==> src/rtl/id_ex_operand_stage.sv <==
// ID/EX pipeline register with load-use bubble insertion and EX/MEM, MEM/WB operand forwarding.
// Optional load-use bubble counter enabled by defining ID_EX_PERF_CNT_EN.
module id_ex_operand_stage #(
  parameter int unsigned XLEN   = 32,
  parameter int unsigned REG_AW = 5
) (
  input  logic              clk,
  input  logic              rst_n,
  input  logic              id_valid,
  output logic              id_ready,
  input  logic [XLEN-1:0]   id_pc,
  input  logic [XLEN-1:0]   id_rs1_data,
  input  logic [XLEN-1:0]   id_rs2_data,
  input  logic [XLEN-1:0]   id_imm,
  input  logic [REG_AW-1:0] id_rs1,
  input  logic [REG_AW-1:0] id_rs2,
  input  logic [REG_AW-1:0] id_rd,
  input  logic [3:0]        id_alu_op,
  input  logic              id_src1_pc,
  input  logic              id_src2_imm,
  input  logic              id_reg_write,
  input  logic              id_mem_read,
  input  logic              id_mem_write,
  input  logic              flush,
  input  logic              ex_ready,
  input  logic [REG_AW-1:0] exm_rd,
  input  logic              exm_reg_write,
  input  logic [XLEN-1:0]   exm_result,
  input  logic [REG_AW-1:0] mwb_rd,
  input  logic              mwb_reg_write,
  input  logic [XLEN-1:0]   mwb_result,
  output logic              ex_valid,
  output logic [XLEN-1:0]   ex_in1,
  output logic [XLEN-1:0]   ex_in2,
  output logic [3:0]        ex_alu_op,
  output logic [XLEN-1:0]   ex_rs2_fwd,
  output logic [XLEN-1:0]   ex_pc,
  output logic [REG_AW-1:0] ex_rd,
  output logic              ex_reg_write,
  output logic              ex_mem_read,
  output logic              ex_mem_write,
  output logic [31:0]       stall_count
);

  logic [XLEN-1:0]   rs1_data_q;
  logic [XLEN-1:0]   rs2_data_q;
  logic [XLEN-1:0]   imm_q;
  logic [REG_AW-1:0] rs1_q;
  logic [REG_AW-1:0] rs2_q;
  logic              src1_pc_q;
  logic              src2_imm_q;
  logic              hz;
  logic [XLEN-1:0]   fwd_rs1;
  logic [XLEN-1:0]   fwd_rs2;

  // Load in EX whose rd feeds an operand actually read by the incoming instruction
  always_comb begin
    hz = ex_valid && ex_mem_read && (ex_rd != '0) &&
         (((ex_rd == id_rs1) && !id_src1_pc) ||
          ((ex_rd == id_rs2) && (!id_src2_imm || id_mem_write)));
    id_ready = ex_ready && !hz;
  end

  always_ff @(posedge clk or negedge rst_n) begin
    if (!rst_n) begin
      ex_valid     <= 1'b0;
      ex_pc        <= '0;
      rs1_data_q   <= '0;
      rs2_data_q   <= '0;
      imm_q        <= '0;
      rs1_q        <= '0;
      rs2_q        <= '0;
      ex_rd        <= '0;
      ex_alu_op    <= '0;
      src1_pc_q    <= 1'b0;
      src2_imm_q   <= 1'b0;
      ex_reg_write <= 1'b0;
      ex_mem_read  <= 1'b0;
      ex_mem_write <= 1'b0;
    end else if (flush) begin
      ex_valid <= 1'b0;
    end else if (ex_ready) begin
      if (hz) begin
        ex_valid     <= 1'b0;
        ex_reg_write <= 1'b0;
        ex_mem_read  <= 1'b0;
        ex_mem_write <= 1'b0;
      end else begin
        ex_valid     <= id_valid;
        ex_pc        <= id_pc;
        rs1_data_q   <= id_rs1_data;
        rs2_data_q   <= id_rs2_data;
        imm_q        <= id_imm;
        rs1_q        <= id_rs1;
        rs2_q        <= id_rs2;
        ex_rd        <= id_rd;
        ex_alu_op    <= id_alu_op;
        src1_pc_q    <= id_src1_pc;
        src2_imm_q   <= id_src2_imm;
        ex_reg_write <= id_reg_write && id_valid;
        ex_mem_read  <= id_mem_read && id_valid;
        ex_mem_write <= id_mem_write && id_valid;
      end
    end
  end

  // Forwarding is evaluated every cycle on held state so stalled operands stay current
  always_comb begin
    if (exm_reg_write && (exm_rd != '0) && (exm_rd == rs1_q))
      fwd_rs1 = exm_result;
    else if (mwb_reg_write && (mwb_rd != '0) && (mwb_rd == rs1_q))
      fwd_rs1 = mwb_result;
    else
      fwd_rs1 = rs1_data_q;

    if (exm_reg_write && (exm_rd != '0) && (exm_rd == rs2_q))
      fwd_rs2 = exm_result;
    else if (mwb_reg_write && (mwb_rd != '0) && (mwb_rd == rs2_q))
      fwd_rs2 = mwb_result;
    else
      fwd_rs2 = rs2_data_q;

    ex_in1     = src1_pc_q  ? ex_pc : fwd_rs1;
    ex_in2     = src2_imm_q ? imm_q : fwd_rs2;
    ex_rs2_fwd = fwd_rs2;
  end

`ifdef ID_EX_PERF_CNT_EN
  logic [31:0] stall_cnt_q;

  always_ff @(posedge clk or negedge rst_n) begin
    if (!rst_n)
      stall_cnt_q <= '0;
    else if (!flush && ex_ready && hz)
      stall_cnt_q <= stall_cnt_q + 32'd1;
  end

  assign stall_count = stall_cnt_q;
`else
  assign stall_count = 32'd0;
`endif

endmodule

==> config.mk <==
export PLATFORM = ihp-sg13g2
export DESIGN_NAME = id_ex_operand_stage
export DESIGN_NICKNAME = d
export VERILOG_FILES = /design/src/rtl/id_ex_operand_stage.sv
export SDC_FILE = /design/constraint.sdc
export NUM_CORES = 1
export LEC_CHECK = 0
export ABC_CLOCK_PERIOD_IN_PS = 2690
export BUFFER_PORTS_ARGS = -buffer_cell sg13g2_buf_1
export CORE_MARGIN = 18
export CORE_UTILIZATION = 55
export DETAILED_ROUTE_END_ITERATION = 16
export PLACE_DENSITY = 0.86
export SLEW_MARGIN = 15
export SYNTH_ARGS = -nofsm -noshare
export SYNTH_HDL_FRONTEND = slang
export SYNTH_SLANG_ARGS = --single-unit
==> constraint.sdc <==
create_clock -name clk -period 2.69 [get_ports clk]
set_clock_uncertainty 0.15 [all_clocks]
set_input_delay 0.269 -clock clk [delete_from_list [all_inputs] [get_ports clk]]
set_output_delay 0.269 -clock clk [all_outputs]
set_load 0.02 [all_outputs]
==> flow_metrics.env, run 1 <==
export IMPL_outcome="finished with violations"
export IMPL_violations="fanout limit"
export IMPL_dieHeight_um=209
export IMPL_clock_root_buffer="buf_8"
export IMPL_drt_iter0_drc=901
export IMPL_final_cell_mix="buf_1 (479), mux2_1 (201), inv_1 (161)"
export IMPL_final_common_cell="buf_1"
export IMPL_drv_slew=0
export IMPL_fin_hold_ws_ns=0.0485
export IMPL_worst_pin_slew_ns=0.345
export IMPL_antenna_found_initial=0
export IMPL_grt_busiest_layer="Metal2"
export IMPL_grt_first_pass_wirelength_um=81200
export IMPL_hp_class="primary input to async pin"
export IMPL_dr_total_vias=10100
export IMPL_area_growth_pct=42.5
export IMPL_start_util=0.559
export IMPL_final_net_count=1789
export IMPL_critPathMostFrequentCell="buf_1"
export IMPL_cts_buffers=49
export IMPL_clock_sinks=153
export IMPL_cpPeakStageDelay_ns=0.33
export IMPL_path_max_fanout=8
export IMPL_cp_required_ns=2.27
export IMPL_cp_cell_sequence="xnor2_1 > nand4_1 > or4_1 > buf_1 > buf_2 > mux2_1 > a221oi_1 > buf_1"
export IMPL_ys_warn_count=1
export IMPL_ir_drop_mv=5.93
export IMPL_final_setup_tns_ns=0
export IMPL_antenna_left=0
export IMPL_grt_pass1_vias=9914
export IMPL_rrSetupSlack_ns=0.53
export IMPL_internal_power_w=0.00595
export IMPL_antennaDiodeCount=0
export IMPL_core_region_area_mm2=0.0293
export IMPL_fmax_ghz=0.393
export IMPL_synthFlopType="dfrbpq_1"
export IMPL_track_usage=0.171
export IMPL_syn_cell_area_mm2=0.0164
export IMPL_power_switching_w=0.00199
export IMPL_cts_tree="built"
export IMPL_die_x_um=209
export IMPL_setup_violations=0
export IMPL_clk_path_buf_depth=3
export IMPL_fin_crit_ns=2.55
export IMPL_hold_violations=0
export IMPL_drc=0
export IMPL_seq_power_share=0.454
export IMPL_dpl_instance_area_mm2=0.0192
export IMPL_grt_use_metal2=0.433
export IMPL_max_cap_violations=0
export IMPL_switching_share=0.251
export IMPL_drv_fanout=1
export IMPL_clk_latency_ns=0.38
export IMPL_num_fill_cells=1028
export IMPL_r2r_cells=8
export IMPL_syn_area_per_cell_um2=17.7
export IMPL_power_leakage_nw=606
export IMPL_synth_cells=926
export IMPL_routed_via_density=6.46
export IMPL_slew_headroom=0.862
export IMPL_drt_pass1_iterations=4
export IMPL_wl_per_cell_um=37.0
export IMPL_clkPwrFrac=0.328
export IMPL_post_route_period_util=0.947
export IMPL_ys_ff_latch=153
export IMPL_ys_seq_area_frac=0.457
export IMPL_crit_type="register to output port"
export IMPL_wl_metal4_um=6530
export IMPL_wl_metal2_um=27300
export IMPL_worstReg2RegEnd="imm_q[16]"
export IMPL_dr_wl_metal3_um=23800
export IMPL_final_util=0.796
export IMPL_io_pin_count=407
export IMPL_io_buffers=374
export IMPL_worstSetupStartpointType="register"
export IMPL_p_total_w=0.00795
export IMPL_dp_hpwl_um=39900
export IMPL_clkTransAtPathRegs_ns=0.03
export IMPL_use_metal3=0.240
export IMPL_nWellTaps=0
export IMPL_final_layout_size_suffix_gt1_frac=0.0429
export IMPL_crit_reg2reg_launch="ex_rd[2]"
export IMPL_ctsHtreeMaxLevel=5
export IMPL_row_count=45
export IMPL_routed_wirelength_um=57700
export IMPL_rsz0062_at_grt="no"
export IMPL_power_density_mw_per_mm2=340
export IMPL_comb_power_share=0.218
export IMPL_final_cell_area_mm2=0.0233
export IMPL_cts_resized=0
export IMPL_arrival_ns=2.13
export IMPL_metal4_usage=0.0363
export IMPL_synth_cell_types=27
export IMPL_place_congestion=0.610
export IMPL_grt_overflow=0
export IMPL_cp_startpoint="rs1_q[2]"
export IMPL_worstSetupEndpointType="output port"
export IMPL_cpMaxStageDelayCell="or4_1"
export IMPL_grt_max_degree=17
export IMPL_dieArea_mm2=0.0435
## cells in the mapped netlist (14+ instances only)
library cell	n	area, um2
a21o_1	20	254
a21oi_1	14	127
a221oi_1	46	668
a22oi_1	41	445
buf_1	73	530
buf_2	16	145
dfrbpq_1	153	7500
inv_1	154	838
mux2_1	201	3650
nand2_1	40	290
nor3_1	44	399
nor4_1	27	294
o21ai_1	29	263
xor2_1	22	319
## through the flow
step	instances	worst slack, ns
after detailed placement	1345	0.404
final	1561	0.143
after global routing	1561	0.0337
after global placement	1345	0.503
after CTS	1558	0.229
after floorplan	957	0.892
## power groups by stage
| stage | sequential (W) | clock [W] | combinational [W] |
|---|---|---|---|
| after floorplan | 0.00361 | 0 | 0.000932 |
| after global placement | 0.00360 | 0 | 0.00147 |
| after global routing | 0.00363 | 0.00271 | 0.00184 |
| after CTS | 0.00359 | 0.00256 | 0.00165 |
| after detailed placement | 0.00361 | 0 | 0.00150 |
| final | 0.00361 | 0.00260 | 0.00173 |
## area by class of cell
type	count	area, um2	share of cell area
sequential	153	7500	0.321
timing repair buffer	652	6190	0.265
inverter	154	838	0.0359
multi-input combinational	514	7040	0.302
clock buffer	49	1500	0.0644
tie	32	232	0.00995
clock inverter	7	38.1	0.00163
## worst max-delay path by stage
stage,endpoint,depth (start not counted)
global placement,ex_in1[7],9
finish,ex_in1[3],8
CTS,ex_in1[20],8
global route,ex_in2[21],9
detailed placement,ex_in1[20],9
floorplan,ex_in1[10],7
## what timing repair did
action | CTS | global route
endpoints found under the setup margin | 0 | 6
setup buffers | 0 | 3
hold endpoints to repair | 153 | 0
hold buffers | 157 | 0
## critical path: cells and delay by family, from the launching register on
kind | cells | cell delay (ns)
xor gates and xnor gates | 1 | 0.13
AOI/OAI and AO/OA | 1 | 0.21
buffers and inverters | 3 | 0.53
muxes | 1 | 0.17
DFF | 1 | 0.25
and+or+nand+nor | 2 | 0.47
## metal layers
metal   up-vias  part of all wire
Metal4       18              0.11
Metal1     4551                 -
Metal5        -            0.0014
Metal2     4728              0.47
Metal3      791              0.41
## sequential cells by signal (all words and copies together), names as in the netlist
name and cells:
ex_alu_op 4, ex_mem_read 1, ex_mem_write 1, ex_pc 32, ex_rd 5, ex_reg_write 1
ex_valid 1, imm_q 32, rs1_data_q 32, rs1_q 5, rs2_data_q 32, rs2_q 5
src1_pc_q 1, src2_imm_q 1
## logic make-up (layout without fill, tap and decap cells)
logic type,after synthesis,in the layout,synth area share
buf+inv,258,862,0.112
mux,201,201,0.223
flops,153,153,0.457
compound gates,150,150,0.107
simple gates,135,135,0.0752
xor+xnor,28,28,0.0248
other cells,1,32,0.000443
(Power assumes the default switching activity.)
==> run 2: changes to the inputs <==
Settings changed: CELL_PAD_IN_SITES_DETAIL_PLACEMENT set to 1, CELL_PAD_IN_SITES_GLOBAL_PLACEMENT set to 1, CORE_UTILIZATION 55 to 42, PLACE_DENSITY 0.86 to 0.85.
==> flow_metrics.env, run 2 (synthesized netlist as in run 1, its figures left out) <==
export IMPL_rsz0062_at_grt="yes"
export IMPL_fin_crit_ns=2.60
export IMPL_crit_type="register to output port"
export IMPL_crit_reg2reg_launch="ex_rd[4]"
export IMPL_drt_pass1_iterations=5
export IMPL_antenna_found_initial=0
export IMPL_max_cap_violations=0
export IMPL_rrSetupSlack_ns=0.47
export IMPL_wl_per_cell_um=41.3
export IMPL_min_to="ex_mem_read"
export IMPL_clk_latency_ns=0.37
export IMPL_clk_path_buf_depth=3
export IMPL_slew_headroom=0.832
export IMPL_arrival_ns=2.18
export IMPL_nWellTaps=0
export IMPL_setup_violations=0
export IMPL_cp_cell_sequence="xor2_1 > nor3_1 > nand4_1 > buf_2 > nor2b_1 > buf_2 > buf_1 > a221oi_1 > buf_1"
export IMPL_clkTransAtPathRegs_ns=0.03
export IMPL_ctsHtreeMaxLevel=5
export IMPL_routed_wirelength_um=64900
export IMPL_post_route_period_util=0.967
export IMPL_clock_sinks=153
export IMPL_die_x_um=234
export IMPL_drc=0
export IMPL_path_max_fanout=8
export IMPL_power_density_mw_per_mm2=342
export IMPL_num_fill_cells=2539
export IMPL_r2r_cells=8
export IMPL_hold_violations=0
export IMPL_dpl_instance_area_mm2=0.0193
export IMPL_final_net_count=1799
export IMPL_worstSetupStartpointType="register"
export IMPL_cp_required_ns=2.27
export IMPL_min_from="ex_ready"
export IMPL_io_buffers=374
export IMPL_cts_tree="built"
export IMPL_place_congestion=0.605
export IMPL_cpMaxStageDelayCell="a221oi_1"
export IMPL_antenna_left=0
export IMPL_final_layout_size_suffix_gt1_frac=0.0420
export IMPL_worst_pin_slew_ns=0.422
export IMPL_clock_root_buffer="buf_8"
export IMPL_cts_buffers=49
export IMPL_antennaDiodeCount=0
export IMPL_outcome="finished with violations"
export IMPL_worstReg2RegEnd="imm_q[24]"
export IMPL_worstSetupEndpointType="output port"
export IMPL_grt_max_degree=17
export IMPL_ir_drop_mv=8.52
export IMPL_grt_first_pass_wirelength_um=92400
export IMPL_fmax_ghz=0.384
export IMPL_core_region_area_mm2=0.0388
export IMPL_start_util=0.423
export IMPL_final_cell_mix="buf_1 (491), mux2_1 (201), inv_1 (161)"
export IMPL_hold_path_cell_count=4
export IMPL_grt_overflow=0
export IMPL_drv_fanout=1
export IMPL_routed_via_density=6.47
export IMPL_drt_iter0_drc=868
export IMPL_grt_pass1_vias=10400
export IMPL_hp_class="primary input to register"
export IMPL_row_count=52
export IMPL_final_common_cell="buf_1"
export IMPL_dieArea_mm2=0.0545
export IMPL_final_cell_area_mm2=0.0234
export IMPL_fin_hold_ws_ns=0.108
export IMPL_setup_ws_ns=0.0875
export IMPL_area_growth_pct=43.0
export IMPL_dieHeight_um=234
export IMPL_dp_hpwl_um=45500
export IMPL_violations="fanout limit"
export IMPL_io_pin_count=407
export IMPL_dr_total_vias=10200
export IMPL_cpPeakStageDelay_ns=0.30
export IMPL_power_leakage_nw=973
export IMPL_drv_slew=0
export IMPL_dp_slack_ns=0.387
export IMPL_track_usage=0.155
==> run 2: changes by cell type in the layout (fill, tap and decap cells not counted), sizes merged <==
cell / change
buf: +10
==> run 2: routing by layer <==
layer   wire length [um]  part of all wire  up-vias  track usage
Metal1                 -                 -     4567            -
Metal2             33800              0.52     5000        0.406
Metal3             25900              0.40      586        0.215
Metal4              5180             0.080       14       0.0203
Metal5                96            0.0015        -            0
==> run 2: layout make-up <==
class	instances	area (um2)	area share
flip-flops and latches	153	7500	0.320
repair buffers	662	6270	0.268
multi-input cells	514	7050	0.301
clock buffers	49	1500	0.0642
tie cells	32	232	0.00991
clock inverters	7	38.1	0.00163
inverters	154	838	0.0358
==> run 2: repair_timing <==
action / in CTS / in global routing
endpoints found under the hold margin: 153 / 0
gates resized for setup: 0 / 3
hold buffers: 157 / 0
setup buffers: 0 / 4
endpoints found under the setup margin: 0 / 16
==> run 2: worst max-delay path: cells and delay by family, from the launching register on <==
| kind | cells | cell delay [ns] |
|---|---|---|
| flops | 1 | 0.24 |
| simple gates | 3 | 0.44 |
| xor+xnor | 1 | 0.14 |
| compound gates | 1 | 0.30 |
| buf+inv | 4 | 0.68 |
==> run 2: how the worst max path moves through the flow <==
stage,from,endpoint,slack [ns]
6_report,rs1_q[4],ex_in1[18],0.09
5_1_grt,rs1_q[4],ex_in1[18],-0.02
4_1_cts,rs1_q[4],ex_in1[16],0.16
3_5_place_dp,mwb_rd[2],ex_in1[16],0.39
3_3_place_gp,mwb_reg_write,ex_in1[25],0.49
2_1_floorplan,mwb_rd[2],ex_in1[10],0.89
==> run 2: stage by stage <==
step | power [W] | TNS (ns) | utilization | instances
floorplan | 0.00454 | 0 | - | 957
global placement | 0.00510 | 0 | 0.497 | 1354
detailed placement | 0.00516 | 0 | 0.497 | 1354
CTS | 0.00792 | 0 | 0.603 | 1567
global route | 0.00828 | -0.0172 | 0.604 | 1571
finish | 0.00802 | 0 | 0.604 | 1571
==> run 2: where the power goes <==
part | total, W | internal [W] | switching, W
Combinational | 0.00180 | 0.000752 | 0.00105
Clock | 0.00262 | 0.00177 | 0.000849
Sequential | 0.00360 | 0.00344 | 0.000165
==> run 3: changes to the inputs <==
Settings changed: CORE_UTILIZATION 42 to 41, PLACE_DENSITY 0.85 to 0.83.
==> flow_metrics.env, run 3 (synthesized netlist as in run 1, its figures left out) <==
export IMPL_slew_headroom=0.873
export IMPL_cpPeakStageDelay_ns=0.37
export IMPL_row_count=52
export IMPL_dpl_instance_area_mm2=0.0193
export IMPL_grt_max_degree=17
export IMPL_cp_required_ns=2.27
export IMPL_power_leakage_nw=995
export IMPL_routed_wirelength_um=63900
export IMPL_wl_per_cell_um=40.5
export IMPL_fin_hold_ws_ns=0.146
export IMPL_final_layout_size_suffix_gt1_frac=0.0456
export IMPL_setup_violations=0
export IMPL_final_net_count=1807
export IMPL_worstSetupEndpointType="output port"
export IMPL_area_growth_pct=43.4
export IMPL_grt_pass1_vias=10200
export IMPL_worstSetupStartpointType="register"
export IMPL_ir_drop_mv=6.90
export IMPL_final_common_cell="buf_1"
export IMPL_power_density_mw_per_mm2=341
export IMPL_arrival_ns=2.14
export IMPL_cp_cell_sequence="xnor2_1 > nand4_1 > or4_1 > buf_8 > buf_2 > mux2_1 > a221oi_1 > buf_1"
export IMPL_post_route_period_util=0.951
export IMPL_antenna_left=0
export IMPL_violations="fanout limit"
export IMPL_multi_input_area_mm2=0.00705
export IMPL_die_x_um=236
export IMPL_ff_latch_area_mm2=0.00750
export IMPL_max_cap_violations=0
export IMPL_drt_pass1_iterations=5
export IMPL_worst_pin_slew_ns=0.319
export IMPL_grt_overflow=0
export IMPL_fmax_ghz=0.391
export IMPL_hold_path_cell_count=4
export IMPL_dieHeight_um=236
export IMPL_core_region_area_mm2=0.0392
export IMPL_place_congestion=0.607
export IMPL_cp_num_buf_inv=3
export IMPL_clk_latency_ns=0.37
export IMPL_start_util=0.418
export IMPL_track_usage=0.148
export IMPL_cts_buffers=49
export IMPL_dieArea_mm2=0.0557
export IMPL_clkTransAtPathRegs_ns=0.03
export IMPL_io_pin_count=407
export IMPL_clock_root_buffer="buf_8"
export IMPL_io_buffers=374
export IMPL_nWellTaps=0
export IMPL_grt_first_pass_wirelength_um=90200
export IMPL_critical_path_depth=8
export IMPL_final_cell_mix="buf_1 (493), mux2_1 (201), inv_1 (161)"
export IMPL_ctsHtreeMaxLevel=5
export IMPL_antenna_found_initial=0
export IMPL_cpMaxStageDelayCell="or4_1"
export IMPL_dr_total_vias=10100
export IMPL_antennaDiodeCount=0
export IMPL_drc=0
export IMPL_hp_class="primary input to register"
export IMPL_r2r_cells=8
export IMPL_outcome="finished with violations"
export IMPL_critPathTopFamily="simple AND/OR/NAND/NOR gates"
export IMPL_clk_path_buf_depth=3
export IMPL_stdcell_count=1579
export IMPL_fin_crit_ns=2.56
export IMPL_path_max_fanout=8
export IMPL_drv_slew=0
export IMPL_routed_via_density=6.37
export IMPL_drt_iter0_drc=828
export IMPL_cts_tree="built"
export IMPL_dp_hpwl_um=45100
export IMPL_dpl_cell_count=1356
export IMPL_final_cell_area_mm2=0.0235
export IMPL_hold_violations=0
export IMPL_crit_type="register to output port"
export IMPL_drv_fanout=1
export IMPL_clock_sinks=153
export IMPL_num_fill_cells=2572
run 3: cell count changes in the layout (fill, tap and decap cells not counted):
cell	delta
buf_1	+2
and2_1	-1
nor3_2	-1
nor3_1	+1
buf_2	+6
and2_2	+1
run 3: worst paths after layout:
kind,startpoint,to,slack (ns)
worst min register to register,ex_reg_write,ex_reg_write,0.15
worst max-delay path,rs1_q[4],ex_in1[22],0.13
min in group asynchronous,rst_n,ex_pc[29],0.27
worst min-delay path,ex_ready,ex_reg_write,0.15
max in group asynchronous,rst_n,ex_pc[16],1.52
worst max register to register,ex_rd[0],imm_q[22],0.59
run 3: layer usage:
layer	vias to the layer above	wire length, um	GRT usage	share of wire
Metal4	8	4330	0.0138	0.068
Metal1	4581	-	-	-
Metal3	506	25900	0.208	0.41
Metal5	-	62	0	0.00097
Metal2	4956	33600	0.392	0.53
run 3: power by group:
part | switching, W | total [W] | internal (W)
registers | 0.000170 | 0.00361 | 0.00343
logic | 0.00104 | 0.00179 | 0.000758
clock network | 0.000849 | 0.00262 | 0.00177
total | 0.00206 | 0.00802 | 0.00596
run 3: cell type report:
type / instances / share of cell area
clock buffer: 49 / 0.0640
clock inverter: 7 / 0.00162
inverter: 154 / 0.0357
multi-input combinational: 514 / 0.300
sequential: 153 / 0.319
tie: 32 / 0.00988
timing repair buffer: 670 / 0.270
run 3: timing repair:
item | 4_1_cts | 5_1_grt
endpoints found under the hold margin | 153 | 0
setup buffers | 0 | 10
setup endpoints to repair | 0 | 31
hold buffers | 157 | 0
resized for setup | 0 | 4
run 3: through the flow:
step | worst slack (ns) | util | total power [W] | TNS [ns]
after floorplan | 0.892 | - | 0.00454 | 0
after CTS | 0.0600 | 0.598 | 0.00790 | 0
after global routing | -0.00682 | 0.600 | 0.00828 | -0.00682
final | 0.131 | 0.600 | 0.00802 | 0
after global placement | 0.430 | 0.493 | 0.00510 | 0
after detailed placement | 0.347 | 0.493 | 0.00515 | 0
run 3: worst reg2reg max path, delay by kind of cell (launching register included):
kind                      cells  stage delay, ns
and+or+nand+nor               1            0.25
muxes                         1            0.23
buffers and inverters         3            0.66
DFF                           1            0.24
AOI/OAI and AO/OA             2            0.30
xor gates and xnor gates      1            0.13
